[config.mk]
export PLATFORM = ihp-sg13g2
export DESIGN_NAME = block_offset_issuer
export DESIGN_NICKNAME = d
export VERILOG_FILES = /design/src/rtl/block_offset_issuer.sv
export SDC_FILE = /design/constraint.sdc
export NUM_CORES = 1
export LEC_CHECK = 0
export ABC_CLOCK_PERIOD_IN_PS = 3000
export BUFFER_PORTS_ARGS = -buffer_cell sg13g2_buf_4
export CAP_MARGIN = 20
export CORE_ASPECT_RATIO = 0.8
export CORE_MARGIN = 30
export CORE_UTILIZATION = 30
export CTS_CLUSTER_SIZE = 4
export DETAILED_ROUTE_END_ITERATION = 7
export PLACE_DENSITY = 0.5
export SETUP_SLACK_MARGIN = 0.3
export SYNTH_ARGS = -nofsm -noshare
export SYNTH_HDL_FRONTEND = slang
export SYNTH_SLANG_ARGS = --single-unit
[constraint.sdc]
create_clock -name i_clk -period 3 [get_ports i_clk]
set_clock_uncertainty 0.2 [all_clocks]
set_input_delay 0.45 -clock i_clk [delete_from_list [all_inputs] [get_ports i_clk]]
set_output_delay 0.45 -clock i_clk [all_outputs]
set_load 0.1 [all_outputs]
[src/rtl/block_offset_issuer.sv]
// block_offset_issuer: walks a DIM-dimensional block grid, issuing one offset per handshake.
// Define BOFS_ISLAST_EN to add o_islast, flagging the final offset of each sequence.
module block_offset_issuer #(
  parameter int DIM = 2,
  parameter int BW  = 16
) (
  input  logic              i_clk,
  input  logic              i_rst,
  input  logic              cfg_rdy,
  output logic              cfg_ack,
  input  logic [DIM*BW-1:0] i_bboundary,
  input  logic [DIM*BW-1:0] i_bshape,
  output logic              dst_bofs_rdy,
  input  logic              dst_bofs_ack,
  output logic [DIM*BW-1:0] o_bofs
`ifdef BOFS_ISLAST_EN
  ,
  output logic              o_islast
`endif
);
  typedef enum logic {IDLE, BUSY} state_t;
  state_t state, state_n;
  logic [DIM*BW-1:0] bnd, shp, ofs, ofs_n, shp_in;
  logic [BW:0] sum;
  logic zero_bnd, carry, c_in;
  always_comb begin
    zero_bnd = 1'b0;
    shp_in = i_bshape;
    for (int d = 0; d < DIM; d++) begin
      zero_bnd = zero_bnd | (i_bboundary[d*BW +: BW] == '0);
      shp_in[d*BW +: BW] = (i_bshape[d*BW +: BW] == '0) ? BW'(1) : i_bshape[d*BW +: BW];
    end
  end
  // Ripple from the innermost dimension; a final carry-out means this was the last offset.
  always_comb begin
    carry = 1'b1;
    c_in = 1'b1;
    sum = '0;
    ofs_n = ofs;
    for (int d = DIM-1; d >= 0; d--) begin
      c_in = carry;
      sum = {1'b0, ofs[d*BW +: BW]} + {1'b0, shp[d*BW +: BW]};
      carry = c_in & (sum >= {1'b0, bnd[d*BW +: BW]});
      ofs_n[d*BW +: BW] = !c_in ? ofs[d*BW +: BW] : carry ? '0 : sum[BW-1:0];
    end
  end
  always_comb begin
    cfg_ack = cfg_rdy & (state == IDLE) & ~i_rst;
    dst_bofs_rdy = (state == BUSY);
    state_n = (state == IDLE) ? ((cfg_ack && !zero_bnd) ? BUSY : IDLE)
                              : ((dst_bofs_ack && carry) ? IDLE : BUSY);
  end
  always_ff @(posedge i_clk) begin
    if (i_rst) begin
      state <= IDLE;
      ofs <= '0;
      bnd <= '0;
      shp <= '0;
    end else begin
      state <= state_n;
      if (cfg_ack) begin
        bnd <= i_bboundary;
        shp <= shp_in;
        ofs <= '0;
      end else if (dst_bofs_rdy && dst_bofs_ack) begin
        ofs <= ofs_n;
      end
    end
  end
  assign o_bofs = ofs;
`ifdef BOFS_ISLAST_EN
  assign o_islast = dst_bofs_rdy & carry;
`endif
endmodule
* Yosys cells after proc, flatten, opt, wreduce, memory -nomap -nowiden
Index checks and enable logic that the tools add are counted. Widths: inputs -> output; s select.
Operators by class: add/subtract/negate cells 2, multiply operators 0, div/mod/pow operators 0, order comparisons 2, equal/unequal tests 0, shift operators 0, multiplexer cells 7, bitwise logic cells 6, reduce and logical (&&, ||, !) cells 10
Operator list (number):
- $logic_not 16->1 | 4
- $mux 16 | 4
- $add 16x16->17 | 2
- $ge 17x16->1 | 2
- $and 1x1->1 | 3
- $logic_and 1x1->1 | 3
- $mux 1 | 3
- $not 1->1 | 2
- $reduce_and 2->1 | 1
- $reduce_or 2->1 | 1
- $logic_not 1->1 | 1
- $or 1x1->1 | 1
Storage, ports and cells: register bits after elaboration 97, bits in latches 0, memory bits (writable) 0, memory bits (read-only) 0, bits of input ports 68, output and inout bits 34, word-level logic and storage cells 32, memories kept 0

* Longest topological paths before layout
Gate-level depths: netlist of the first run.
depth in word-level cells 6, gate-level depth with buffers 19, gate-level depth less buffers 14

* Worst setup path before layout of the first run
OpenSTA, ideal clock, no wires.
path type reg2reg, from register ofs[17], in the netlist o_bofs[17], to register ofs[7], in the netlist o_bofs[7], setup time 0.129 ns, data arrival time 2.733 ns, required time 2.671 ns, setup slack -0.063 ns, stages on the path, launching flop included 20, buffers on the path 5, clock period less this slack 3.063 ns, cells stage by stage dfrbpq_1 buf_16 a22oi_1 a221oi_1 or3_1 buf_8 a21o_1 buf_4 xnor2_1 mux2_1 and4_1 a221oi_1 a21o_2 a221oi_1 a21oi_2 o21ai_1 buf_4 or4_1 buf_8 o21ai_1
On the way: longest elaborated chain between the ends 4, elaborated cells on any way between the ends 5, classes of those cells add/sub: 1; order compare: 1; mux: 1; bitwise: 1; reduce/logical: 1
RTL lines:
- start, declared | line 23 | logic [DIM*BW-1:0] bnd, shp, ofs, ofs_n, shp_in;
- start signal, assigned | line 66 | ofs <= ofs_n;
- $add 16x16->17 (*) | line 42 | sum = {1'b0, ofs[d*BW +: BW]} + {1'b0, shp[d*BW +: BW]};
- $ge 17x16->1 (*) | line 43 | carry = c_in & (sum >= {1'b0, bnd[d*BW +: BW]});
- $and 1x1->1 | line 43
- $mux 16 | line 44 | ofs_n[d*BW +: BW] = !c_in ? ofs[d*BW +: BW] : carry ? '0 : sum[BW-1:0];
Every way passes the cells marked *; elsewhere a longest branch is shown, timed or not. A chain may end at the register's enable or synchronous reset.

* Final worst setup path of the first run
Ends and elaborated chain as after synthesis.

==> results of run 1 <==
[tightest hold or removal path: cells and delay by family (launching register included)]
family,cells,cell delay [ns]
DFF,1,0.18
AOI/OAI and AO/OA,1,0.06
buffers and inverters,1,0.03
[cells in the final DEF (no fill, tap or decap), drive strengths merged]
cell | netlist | final
a21o | 13 | 13
a21oi | 55 | 55
a221oi | 29 | 29
a22oi | 75 | 75
and2 | 20 | 20
and3 | 7 | 7
and4 | 9 | 9
buf | 86 | 260
dfrbpq | 97 | 97
inv | 94 | 109
mux2 | 8 | 8
nand2 | 79 | 79
nand2b | 21 | 21
nand3 | 42 | 42
nand3b | 10 | 10
nand4 | 26 | 26
nor2 | 62 | 62
nor2b | 10 | 10
nor3 | 32 | 32
nor4 | 26 | 26
o21ai | 71 | 71
or2 | 20 | 20
or3 | 8 | 8
or4 | 2 | 2
tiehi | 1 | 97
xnor2 | 35 | 35
xor2 | 27 | 27
[per-layer routing]
layer / routed length, microns / vias to the layer above
Metal1: - / 3906
Metal2: 16510 / 3310
Metal3: 17640 / 77
Metal4: 355 / 0
Metal5: 0 / -
[registers in the layout, summed over array words and instances, names as in the netlist]
signal        cells
bnd              32
o_bofs           32
shp              32
dst_bofs_rdy      1
[per-stage QoR]
step	setup WS, ns	utilization	area [sq um]
floorplan	0.1990	-	14000
global placement	0.09170	0.3499	15180
detailed placement	0.04680	0.3499	15180
CTS	0.2820	0.3775	16380
global route	0.008505	0.3838	16650
finish	0.2112	0.3838	16650
[report_power, final]
| group | internal [uW] | total (uW) | switching [uW] |
|---|---|---|---|
| Combinational | 237 | 529 | 292 |
| Sequential | 1830 | 1890 | 55.1 |
| Clock | 814 | 1260 | 440 |
| Total | 2880 | 3670 | 787 |
[logic make-up (layout without fill, tap and decap cells)]
| group | after synthesis | count (layout) | synth area share |
|---|---|---|---|
| other cells | 1 | 97 | 0.0005496 |
| simple gates | 374 | 374 | 0.2616 |
| mux | 8 | 8 | 0.01099 |
| compound gates | 243 | 243 | 0.1945 |
| xor+xnor | 62 | 62 | 0.06815 |
| buf+inv | 180 | 369 | 0.1044 |
| flops | 97 | 97 | 0.3598 |
[worst paths after layout]
| check | start | to | slack [ns] | cells past startpoint |
|---|---|---|---|---|
| max | o_bofs[17]$_SDFFE_PP0P_ | o_bofs[7]$_SDFFE_PP0P_ | 0.21 | 17 |
| min reg2reg | bnd[2]$_SDFFE_PP0P_ | bnd[2]$_SDFFE_PP0P_ | 0.11 | 2 |
| max reg2reg | o_bofs[17]$_SDFFE_PP0P_ | o_bofs[7]$_SDFFE_PP0P_ | 0.21 | 17 |
| min | bnd[2]$_SDFFE_PP0P_ | bnd[2]$_SDFFE_PP0P_ | 0.11 | 2 |
[layout make-up]
type / count / area share
inverter: 94 / 0.03073
clock buffer: 17 / 0.04500
multi-input combinational: 687 / 0.4302
timing repair buffer: 243 / 0.1592
clock inverter: 15 / 0.004904
tie: 97 / 0.04228
sequential: 97 / 0.2877
[what timing repair did]
action / CTS / global route
endpoints found under the setup margin: 33 / 33
pin swaps: 37 / 36
gates resized for setup: 17 / 26
hold endpoints to repair: 0 / 0
setup buffers: 40 / 18
==> summary.md, run 1 <==
| Metric | Value |
|---|---|
| Status | `complete, but fails checks` |
| Failing checks | `fanout limit` |
| Routed Antenna Nets | `0` |
| Metal2 usage | `0.1306` |
| Die X | `294.6 microns` |
| Final Hold Fails | `0` |
| CP max stage cell | `or3_2` |
| Part of the cycle the worst path needs | `0.9296` |
| CP startpoint kind | `flip-flop` |
| Port bufs | `101` |
| H-tree levels | `4` |
| F_max | `0.3586 GHz` |
| Min-delay worst type | `flip-flop to flip-flop` |
| Max incr delay on CP | `0.26 ns` |
| Grt Metal4 use | `0` |
| RSZ-0062 raised after global routing | `yes` |
| PD cells | `220.6 nW/um^2` |
| Buffers & Inverters on Critical Path | `3` |
| Mapped cell area | `13210 sq um` |
| Final Slew Violations | `0` |
| Post-synth top cells | `97 x dfrbpq_1, 94 x inv_1, 78 x nand2_1` |
| Area grow syn2layout | `26.06%` |
| Vias post-DR | `7293` |
| Max-cap viol count | `0` |
| Largest area contributor in the netlist | `dfrbpq_1` |
| Arrival time at the worst endpoint | `2.76 ns` |
| Ys Warns | `1` |
| Main area contributors after synthesis | `dfrbpq_1 36%, a22oi_1 6.2%, o21ai_1 4.9%, nand2_1 4.3%, inv_1 3.9%` |
| Placed instance count | `1160` |
| Final cell count without fillers | `1250` |
| P_leak | `1.742 uW` |
| Post-route minimum period | `2.789 ns` |
| Hold_buf cts | `0` |
| Post-synthesis sequential area ratio | `0.3598` |
| Slew margin rel. | `0.7766` |
| Antenna diode count | `0` |
| CP dominant cell by count | `a221oi_1` |
| Max-fanout violation count | `1` |
| Power after layout | `3673 uW` |
| Die area | `72970 sq um` |
| # IOs | `102` |
| Initial core utilization | `0.3044` |
| GR Layer Usage Metal3 | `0.1186` |
| DRC | `0` |
| Largest net degree at the start of global routing | `17` |
| WL per Instance | `27.61 microns` |
| Die Height | `247.7 microns` |
| Worst Tran Pin Value | `0.5602 ns` |
| Vias per cell | `5.834` |
| Row count | `49` |
| Syn_area_per_cell | `13.69 sq um` |
| Maximum buffer depth of the clock tree | `2` |
| Hold_ws | `0.1076 ns` |
| TritonCTS Buffers | `17` |
| Clock transition at path regs | `0.03 ns` |
| Layout fillers | `2845` |
| Kind of cell adding the most delay to the critical path | `compound AO/OA/AOI/OAI gates` |
| Worst EP required | `2.97 ns` |
| Post-Route Setup TNS | `0 ns` |
| Core Box Area | `43390 sq um` |
| Placer's final routability congestion estimate | `0.5088` |
| VDD IR max | `0.009881 V` |
| Overflow after GRT | `0` |
| Number of clock sinks | `97` |
| # Taps | `0` |
| CTS tree | `done` |
| Multi-input logic area | `7163 sq um` |
| Count leader, synth | `dfrbpq_1` |
| Syn Inst Count | `965` |
| Seq. cell area | `4790 sq um` |
| Crit. End Element | `flip-flop` |
| CP max FO | `8` |
| Final setup vio count | `0` |
| Yosys cell types | `37` |
| Initial DRC count | `373` |
| Number of global-route vias before repair | `7652` |
| Crit path cell chain | `a22oi_1, a221oi_1, or3_2, buf_1, a21o_2, xnor2_1, mux2_1, and4_1, a221oi_1, a21o_2, a221oi_1, a21oi_2, o21ai_1, buf_2, buf_8, nand3_1, o21ai_1` |
| Nets | `1305` |
| Top_reg_cell synth | `dfrbpq_1` |
| WS Path Type | `flip-flop to flip-flop` |
| Routed wire length | `34510 microns` |
| Total GRT Usage | `0.06217` |
| First-pass GRT wire length | `51880 microns` |
| DP Wirelength | `28220 microns` |
| Worst-Skew Late Latency | `0.30 ns` |
| Pre-Repair DR Iteration Count | `4` |
| Share of the synthesized area in the top cell type | `0.3598` |
| Ratio of cells with drive above 1 in the final layout | `0.1576` |
| Root Driver | `buf_8` |
| #FFs+latches synth | `97` |
| GR peak layer | `Metal2` |
| Initial antenna violation count | `0` |
(Power assumes the default switching activity.)
==> run 2, diff against run 1 <==
- CORE_ASPECT_RATIO: 0.8 -> 0.9
==> run 2 against run 1 <==
Global-route usage rose by 0.058 points. Largest power group unchanged. The run still ends with fanout limit unresolved. Final area shrank 0.72%. Via count is 1.5% higher. Worst hold slack got worse by 0.0066 ns. Highest routed layer unchanged. First-iteration DRC count decreased by 16%. Sequential power about the same.
==> summary.md, run 2 (synthesis results as in run 1) <==
| Metric | Value |
|---|---|
| Status | `complete, but fails checks (unchanged)` |
| Failing checks | `fanout limit (unchanged)` |
| Pre-Repair DR Iteration Count | `4 (unchanged)` |
| Number of clock sinks | `97 (unchanged)` |
| Placed cell areas | `15150 sq um (was 15180 sq um)` |
| Routed wire length | `34750 microns (was 34510 microns)` |
| Post-route minimum period | `2.713 ns (was 2.789 ns)` |
| Number of global-route vias before repair | `7639 (was 7652)` |
| CP max stage cell | `dfrbpq_2 (was or3_2)` |
| Core Box Area | `43400 sq um (was 43390 sq um)` |
| Part of the cycle the worst path needs | `0.9042 (was 0.9296)` |
| H-tree levels | `4 (unchanged)` |
| Min-delay worst type | `flip-flop to flip-flop (unchanged)` |
| Max incr delay on CP | `0.22 ns (was 0.26 ns)` |
| Initial antenna violation count | `0 (unchanged)` |
| Design area | `16530 sq um (was 16650 sq um)` |
| Area grow syn2layout | `25.15% (was 26.06%)` |
| F_max | `0.3687 GHz (was 0.3586 GHz)` |
| Arrival time at the worst endpoint | `2.68 ns (was 2.76 ns)` |
| Hold Path Cell Cnt | `2 (unchanged)` |
| Final Hold Fails | `0 (unchanged)` |
| Clock transition at path regs | `0.03 ns (about the same)` |
| Antenna diode count | `0 (unchanged)` |
| Die area | `72840 sq um (was 72970 sq um)` |
| Final setup vio count | `0 (unchanged)` |
| VDD IR max | `0.005166 V (was 0.009881 V)` |
| Vias per cell | `5.967 (was 5.834)` |
| CP startpoint kind | `flip-flop (unchanged)` |
| Worst EP required | `2.97 ns (about the same)` |
| Slew margin rel. | `0.8081 (was 0.7766)` |
| Final cell count without fillers | `1240 (was 1250)` |
| Max-cap viol count | `0 (unchanged)` |
| WP depth | `17 (unchanged)` |
| First-pass GRT wire length | `52460 microns (was 51880 microns)` |
| Row count | `52 (was 49)` |
| Overflow after GRT | `0 (unchanged)` |
| Port bufs | `101 (unchanged)` |
| Post-Route Setup TNS | `0 ns (unchanged)` |
| Routed Antenna Nets | `0 (unchanged)` |
| Final Slew Violations | `0 (unchanged)` |
| Worst-Skew Late Latency | `0.31 ns (was 0.30 ns)` |
| Nets | `1295 (was 1305)` |
| Kind of cell adding the most delay to the critical path | `compound AO/OA/AOI/OAI gates (unchanged)` |
| PD cells | `222.0 nW/um^2 (was 220.6 nW/um^2)` |
| Worst r2r path cells | `17 (unchanged)` |
| CP dominant cell by count | `a221oi_1 (unchanged)` |
| Worst Tran Pin Value | `0.4811 ns (was 0.5602 ns)` |
| Root Driver | `buf_8 (unchanged)` |
| # Taps | `0 (unchanged)` |
| P_leak | `1.742 uW (about the same)` |
| Maximum buffer depth of the clock tree | `2 (unchanged)` |
| WL per Instance | `28.02 microns (was 27.61 microns)` |
| Die X | `281.2 microns (was 294.6 microns)` |
| DRC | `0 (unchanged)` |
| CP max FO | `8 (unchanged)` |
| Leading cell types in the layout, fill and taps excluded | `108 x inv_1, 106 x buf_1, 105 x buf_4 (was 116 x buf_1, 109 x inv_1, 102 x buf_4)` |
| Die Height | `259.1 microns (was 247.7 microns)` |
| Buffers & Inverters on Critical Path | `3 (unchanged)` |
| Vias post-DR | `7399 (was 7293)` |
| RSZ-0062 raised after global routing | `yes (unchanged)` |
| Placer's final routability congestion estimate | `0.5105 (was 0.5088)` |
| Total GRT Usage | `0.06275 (was 0.06217)` |
| Placed instance count | `1156 (was 1160)` |
| Ratio of cells with drive above 1 in the final layout | `0.1581 (was 0.1576)` |
| DP Wirelength | `28230 microns (was 28220 microns)` |
| Layout fillers | `2891 (was 2845)` |
| Max-fanout violation count | `1 (unchanged)` |
| Initial DRC count | `315 (was 373)` |
| Most common cell after layout, fill and taps aside | `inv_1 (was buf_1)` |
| WS Path Type | `flip-flop to flip-flop (unchanged)` |
| # IOs | `102 (unchanged)` |
| CTS tree | `done (unchanged)` |
| Largest net degree at the start of global routing | `17 (unchanged)` |
| TritonCTS Buffers | `17 (unchanged)` |
| Crit. End Element | `flip-flop (unchanged)` |
| Crit path cell chain | `nand2_1, a221oi_1, or3_2, a221oi_1, buf_2, nor4_2, or3_1, a21oi_1, a221oi_1, a21o_2, a221oi_1, a21oi_2, o21ai_1, buf_2, or4_1, buf_2, o21ai_1 (was a22oi_1, a221oi_1, or3_2, buf_1, a21o_2, xnor2_1, mux2_1, and4_1, a221oi_1, a21o_2, a221oi_1, a21oi_2, o21ai_1, buf_2, buf_8, nand3_1, o21ai_1)` |
| Initial core utilization | `0.3043 (was 0.3044)` |
run 2: cell types whose count changed in the layout (fill, tap and decap cells not counted), sizes merged:
cell	previous run	this run
buf	260	250
run 2: timing repair:
item,CTS,global route
resized for setup,15,24
setup buffers,29,23
hold buffers,0,0
setup endpoints to repair,32,32
pin swaps,22,24
run 2: layer usage:
metal / vias to the layer above / GRT usage / routed length (microns) / share of wire
Metal4: 0 / 0 / 598 / 0.017
Metal1: 3887 / - / - / -
Metal2: 3410 / 0.1491 / 18000 / 0.52
Metal5: - / 0 / 0 / 0
Metal3: 102 / 0.1066 / 16150 / 0.46
run 2: worst register-to-register path, stage by stage (launching register included):
cell      delay, ns
dfrbpq_2       0.22
nand2_1        0.06
a221oi_1       0.19
or3_2          0.21
a221oi_1       0.09
buf_2          0.12
nor4_2         0.18
or3_1          0.19
a21oi_1        0.08
a221oi_1       0.11
a21o_2         0.16
a221oi_1       0.09
a21oi_2        0.11
o21ai_1        0.09
buf_2          0.11
or4_1          0.18
buf_2          0.10
o21ai_1        0.09
run 2: per-stage QoR:
step           hold slack (ns)    util  total power [uW]  setup slack (ns)
2_1_floorplan          0.07759       -              2221            0.1990
3_3_place_gp           0.09739  0.3490              2373            0.1476
3_5_place_dp           0.09726  0.3490              2374           0.06761
4_1_cts                0.07631  0.3744              3655            0.2946
5_1_grt                0.08499  0.3809              3814           0.08009
6_report                0.1010  0.3809              3669            0.2875
run 2: final cells by class:
type / instances / area [sq um] / area share
Clock buffer: 17 / 749.3 / 0.04533
Sequential cell: 97 / 4790 / 0.2898
Timing Repair Buffer: 233 / 2551 / 0.1543
Tie cell: 97 / 704.0 / 0.04259
Inverter: 94 / 513.5 / 0.03106
Multi-Input combinational cell: 687 / 7141 / 0.4320
Clock inverter: 15 / 81.65 / 0.004939
run 2: worst paths after layout:
check | start | endpoint | slack (ns)
worst max-delay path | shp[18]$_SDFFE_PP0P_ | o_bofs[11]$_SDFFE_PP0P_ | 0.29
worst min-delay path | bnd[31]$_SDFFE_PP0P_ | bnd[31]$_SDFFE_PP0P_ | 0.10
worst max register to register | shp[18]$_SDFFE_PP0P_ | o_bofs[11]$_SDFFE_PP0P_ | 0.29
worst min register to register | bnd[31]$_SDFFE_PP0P_ | bnd[31]$_SDFFE_PP0P_ | 0.10
run 2: power by group:
group,switching (uW),total (uW),internal [uW]
sequential,55.9,1890,1830
clock,436,1250,814
combinational,292,528,236
==> run 3, diff against run 2 <==
- CELL_PAD_IN_SITES_DETAIL_PLACEMENT: default -> 1
- CELL_PAD_IN_SITES_GLOBAL_PLACEMENT: default -> 1
- PLACE_DENSITY: 0.5 -> 0.6
==> run 3 against run 2 <==
The run ends with fanout limit, setup timing unresolved. Total power grew 2.7%. Sequential share of layout area shrank 1.9 points. Final area increased by 7.3%. Global-route usage increased by 0.56 points. Clock power about the same. Combinational power rose by 17%. Setup slack got worse by 0.45 ns. Maximum frequency down 14%. Routed wire length increased by 11%. Via count increased by 5.7%. Non-clock buffer count rose by 127.
==> summary.md, run 3 (synthesis results as in run 1) <==
| Metric | Value |
|---|---|
| WS Path Type | `flip-flop to flip-flop (unchanged)` |
| PD cells | `212.6 nW/um^2 (was 222.0 nW/um^2)` |
| DRC | `0 (unchanged)` |
| First-pass GRT wire length | `57250 microns (was 52460 microns)` |
| Worst EP required | `2.98 ns (was 2.97 ns)` |
| Vias per cell | `5.721 (was 5.967)` |
| # IOs | `102 (unchanged)` |
| CP max FO | `4 (was 8)` |
| Hold_buf cts | `0 (unchanged)` |
| P_leak | `1.571 uW (was 1.742 uW)` |
| Hold_ws | `0.1040 ns (was 0.1010 ns)` |
| F_max | `0.3158 GHz (was 0.3687 GHz)` |
| Total GRT Usage | `0.06830 (was 0.06275)` |
| Largest net degree at the start of global routing | `17 (unchanged)` |
| CP max stage cell | `dfrbpq_2 (unchanged)` |
| Part of the cycle the worst path needs | `1.056 (was 0.9042)` |
| Initial antenna violation count | `0 (unchanged)` |
| CTS tree | `done (unchanged)` |
| Final Hold Fails | `0 (unchanged)` |
| CP dominant cell by count | `buf_1 (was a221oi_1)` |
| WL per Instance | `28.26 microns (was 28.02 microns)` |
| Core Box Area | `43400 sq um (unchanged)` |
| Vias post-DR | `7820 (was 7399)` |
| Post-route minimum period | `3.167 ns (was 2.713 ns)` |
| Die X | `281.2 microns (unchanged)` |
| Port bufs | `101 (unchanged)` |
| Worst Tran Pin Value | `0.4571 ns (was 0.4811 ns)` |
| Final Slew Violations | `0 (unchanged)` |
| Number of global-route vias before repair | `8110 (was 7639)` |
| Multi-input logic area | `7210 sq um (was 7141 sq um)` |
| Root Driver | `buf_8 (unchanged)` |
| Antenna diode count | `0 (unchanged)` |
| Number of clock sinks | `97 (unchanged)` |
| Fin worst setup slack | `-0.1669 ns (was 0.2875 ns)` |
| Post-Route Setup TNS | `-0.1669 ns (was 0 ns)` |
| Pre-Repair DR Iteration Count | `5 (was 4)` |
| TritonCTS Buffers | `17 (unchanged)` |
| Die Height | `259.1 microns (unchanged)` |
| Overflow after GRT | `0 (unchanged)` |
| Seq. cell area | `4797 sq um (was 4790 sq um)` |
| Initial core utilization | `0.3043 (unchanged)` |
| Design area | `17730 sq um (was 16530 sq um)` |
| Min-delay worst type | `flip-flop to flip-flop (unchanged)` |
| RSZ-0062 raised after global routing | `yes (unchanged)` |
| Worst-Skew Late Latency | `0.31 ns (about the same)` |
| Placed cell areas | `15290 sq um (was 15150 sq um)` |
| # Taps | `0 (unchanged)` |
| Row count | `52 (unchanged)` |
| Most common cell after layout, fill and taps aside | `buf_1 (was inv_1)` |
| VDD IR max | `0.004163 V (was 0.005166 V)` |
| Final setup vio count | `1 (was 0)` |
| Slew margin rel. | `0.8177 (was 0.8081)` |
| Clock transition at path regs | `0.03 ns (about the same)` |
| Status | `complete, but fails checks (unchanged)` |
| Max-fanout violation count | `1 (unchanged)` |
| Routed Antenna Nets | `0 (unchanged)` |
| Crit. End Element | `flip-flop (unchanged)` |
| Arrival time at the worst endpoint | `3.14 ns (was 2.68 ns)` |
| CP startpoint kind | `flip-flop (unchanged)` |
| DP Wirelength | `29170 microns (was 28230 microns)` |
| Routed wire length | `38630 microns (was 34750 microns)` |
| Leading cell types in the layout, fill and taps excluded | `202 x buf_1, 108 x inv_1, 103 x buf_4 (was 108 x inv_1, 106 x buf_1, 105 x buf_4)` |
| Nets | `1422 (was 1295)` |
| Layout fillers | `3184 (was 2891)` |
| Failing checks | `fanout limit, setup timing (was fanout limit)` |
| Placer's final routability congestion estimate | `0.5152 (was 0.5105)` |
| Initial DRC count | `359 (was 315)` |
| H-tree levels | `4 (unchanged)` |
| Maximum buffer depth of the clock tree | `2 (unchanged)` |
| Max incr delay on CP | `0.20 ns (was 0.22 ns)` |
| Power after layout | `3770 uW (was 3669 uW)` |
| Worst Setup Slack post-DPL | `0.03208 ns (was 0.06761 ns)` |
| Die area | `72840 sq um (unchanged)` |
| Max-cap viol count | `0 (unchanged)` |
| Ratio of cells with drive above 1 in the final layout | `0.1792 (was 0.1581)` |
| Area grow syn2layout | `34.26% (was 25.15%)` |
run 3: cell types whose count changed in the layout (fill, tap and decap cells not counted), moves of 3 or more:
cell and change:
a21oi_1 -3, nand2_2 +4, buf_8 +11, buf_1 +96, dfrbpq_1 -4, a21oi_2 +3
dfrbpq_2 +4, buf_2 +22, nand2_1 -4
run 3: final cells by class:
class	instances	area share
multi-input cells	687	0.4066
flip-flops and latches	97	0.2705
repair buffers	360	0.2074
clock buffers	17	0.04226
tie cells	97	0.03970
inverters	94	0.02895
clock inverters	15	0.004604
run 3: where the power goes:
group	switching (uW)	internal, uW
sequential	50.8	1830
clock	451	815
combinational	325	292
run 3: path summary, 6_finish.rpt:
| check | from | slack (ns) | endpoint | cells after the start |
|---|---|---|---|---|
| setup / recovery | shp[17]$_SDFFE_PP0P_ | -0.17 | o_bofs[19]$_SDFFE_PP0P_ | 33 |
| hold / removal | bnd[31]$_SDFFE_PP0P_ | 0.10 | bnd[31]$_SDFFE_PP0P_ | 2 |
| setup reg to reg | shp[17]$_SDFFE_PP0P_ | -0.17 | o_bofs[19]$_SDFFE_PP0P_ | 33 |
| hold reg to reg | bnd[31]$_SDFFE_PP0P_ | 0.10 | bnd[31]$_SDFFE_PP0P_ | 2 |
run 3: timing repair:
action	in CTS	in global routing
cloned	0	0
setup buffers	114	48
endpoints found under the setup margin	33	33
resized for setup	38	56
endpoints found under the hold margin	0	0
pin swaps	50	62
run 3: routing by layer:
metal	up-vias	wire, microns	global-route usage
Metal1	4146	-	-
Metal2	3563	20600	0.1707
Metal3	111	16980	0.1096
Metal4	0	1057	0
Metal5	-	0	0
run 3: worst max-delay path: cells and delay by family, from the launching register on:
family          cells  cell delay, ns
buf+inv            26            1.94
compound gates      2            0.27
simple gates        3            0.21
flops               1            0.20
xor+xnor            2            0.20
run 3: through the flow:
step	utilization	std cells
final	0.4086	1367
after global routing	0.4086	1367
after CTS	0.3941	1319
after detailed placement	0.3523	1173
after global placement	0.3523	1173
after floorplan	-	1061
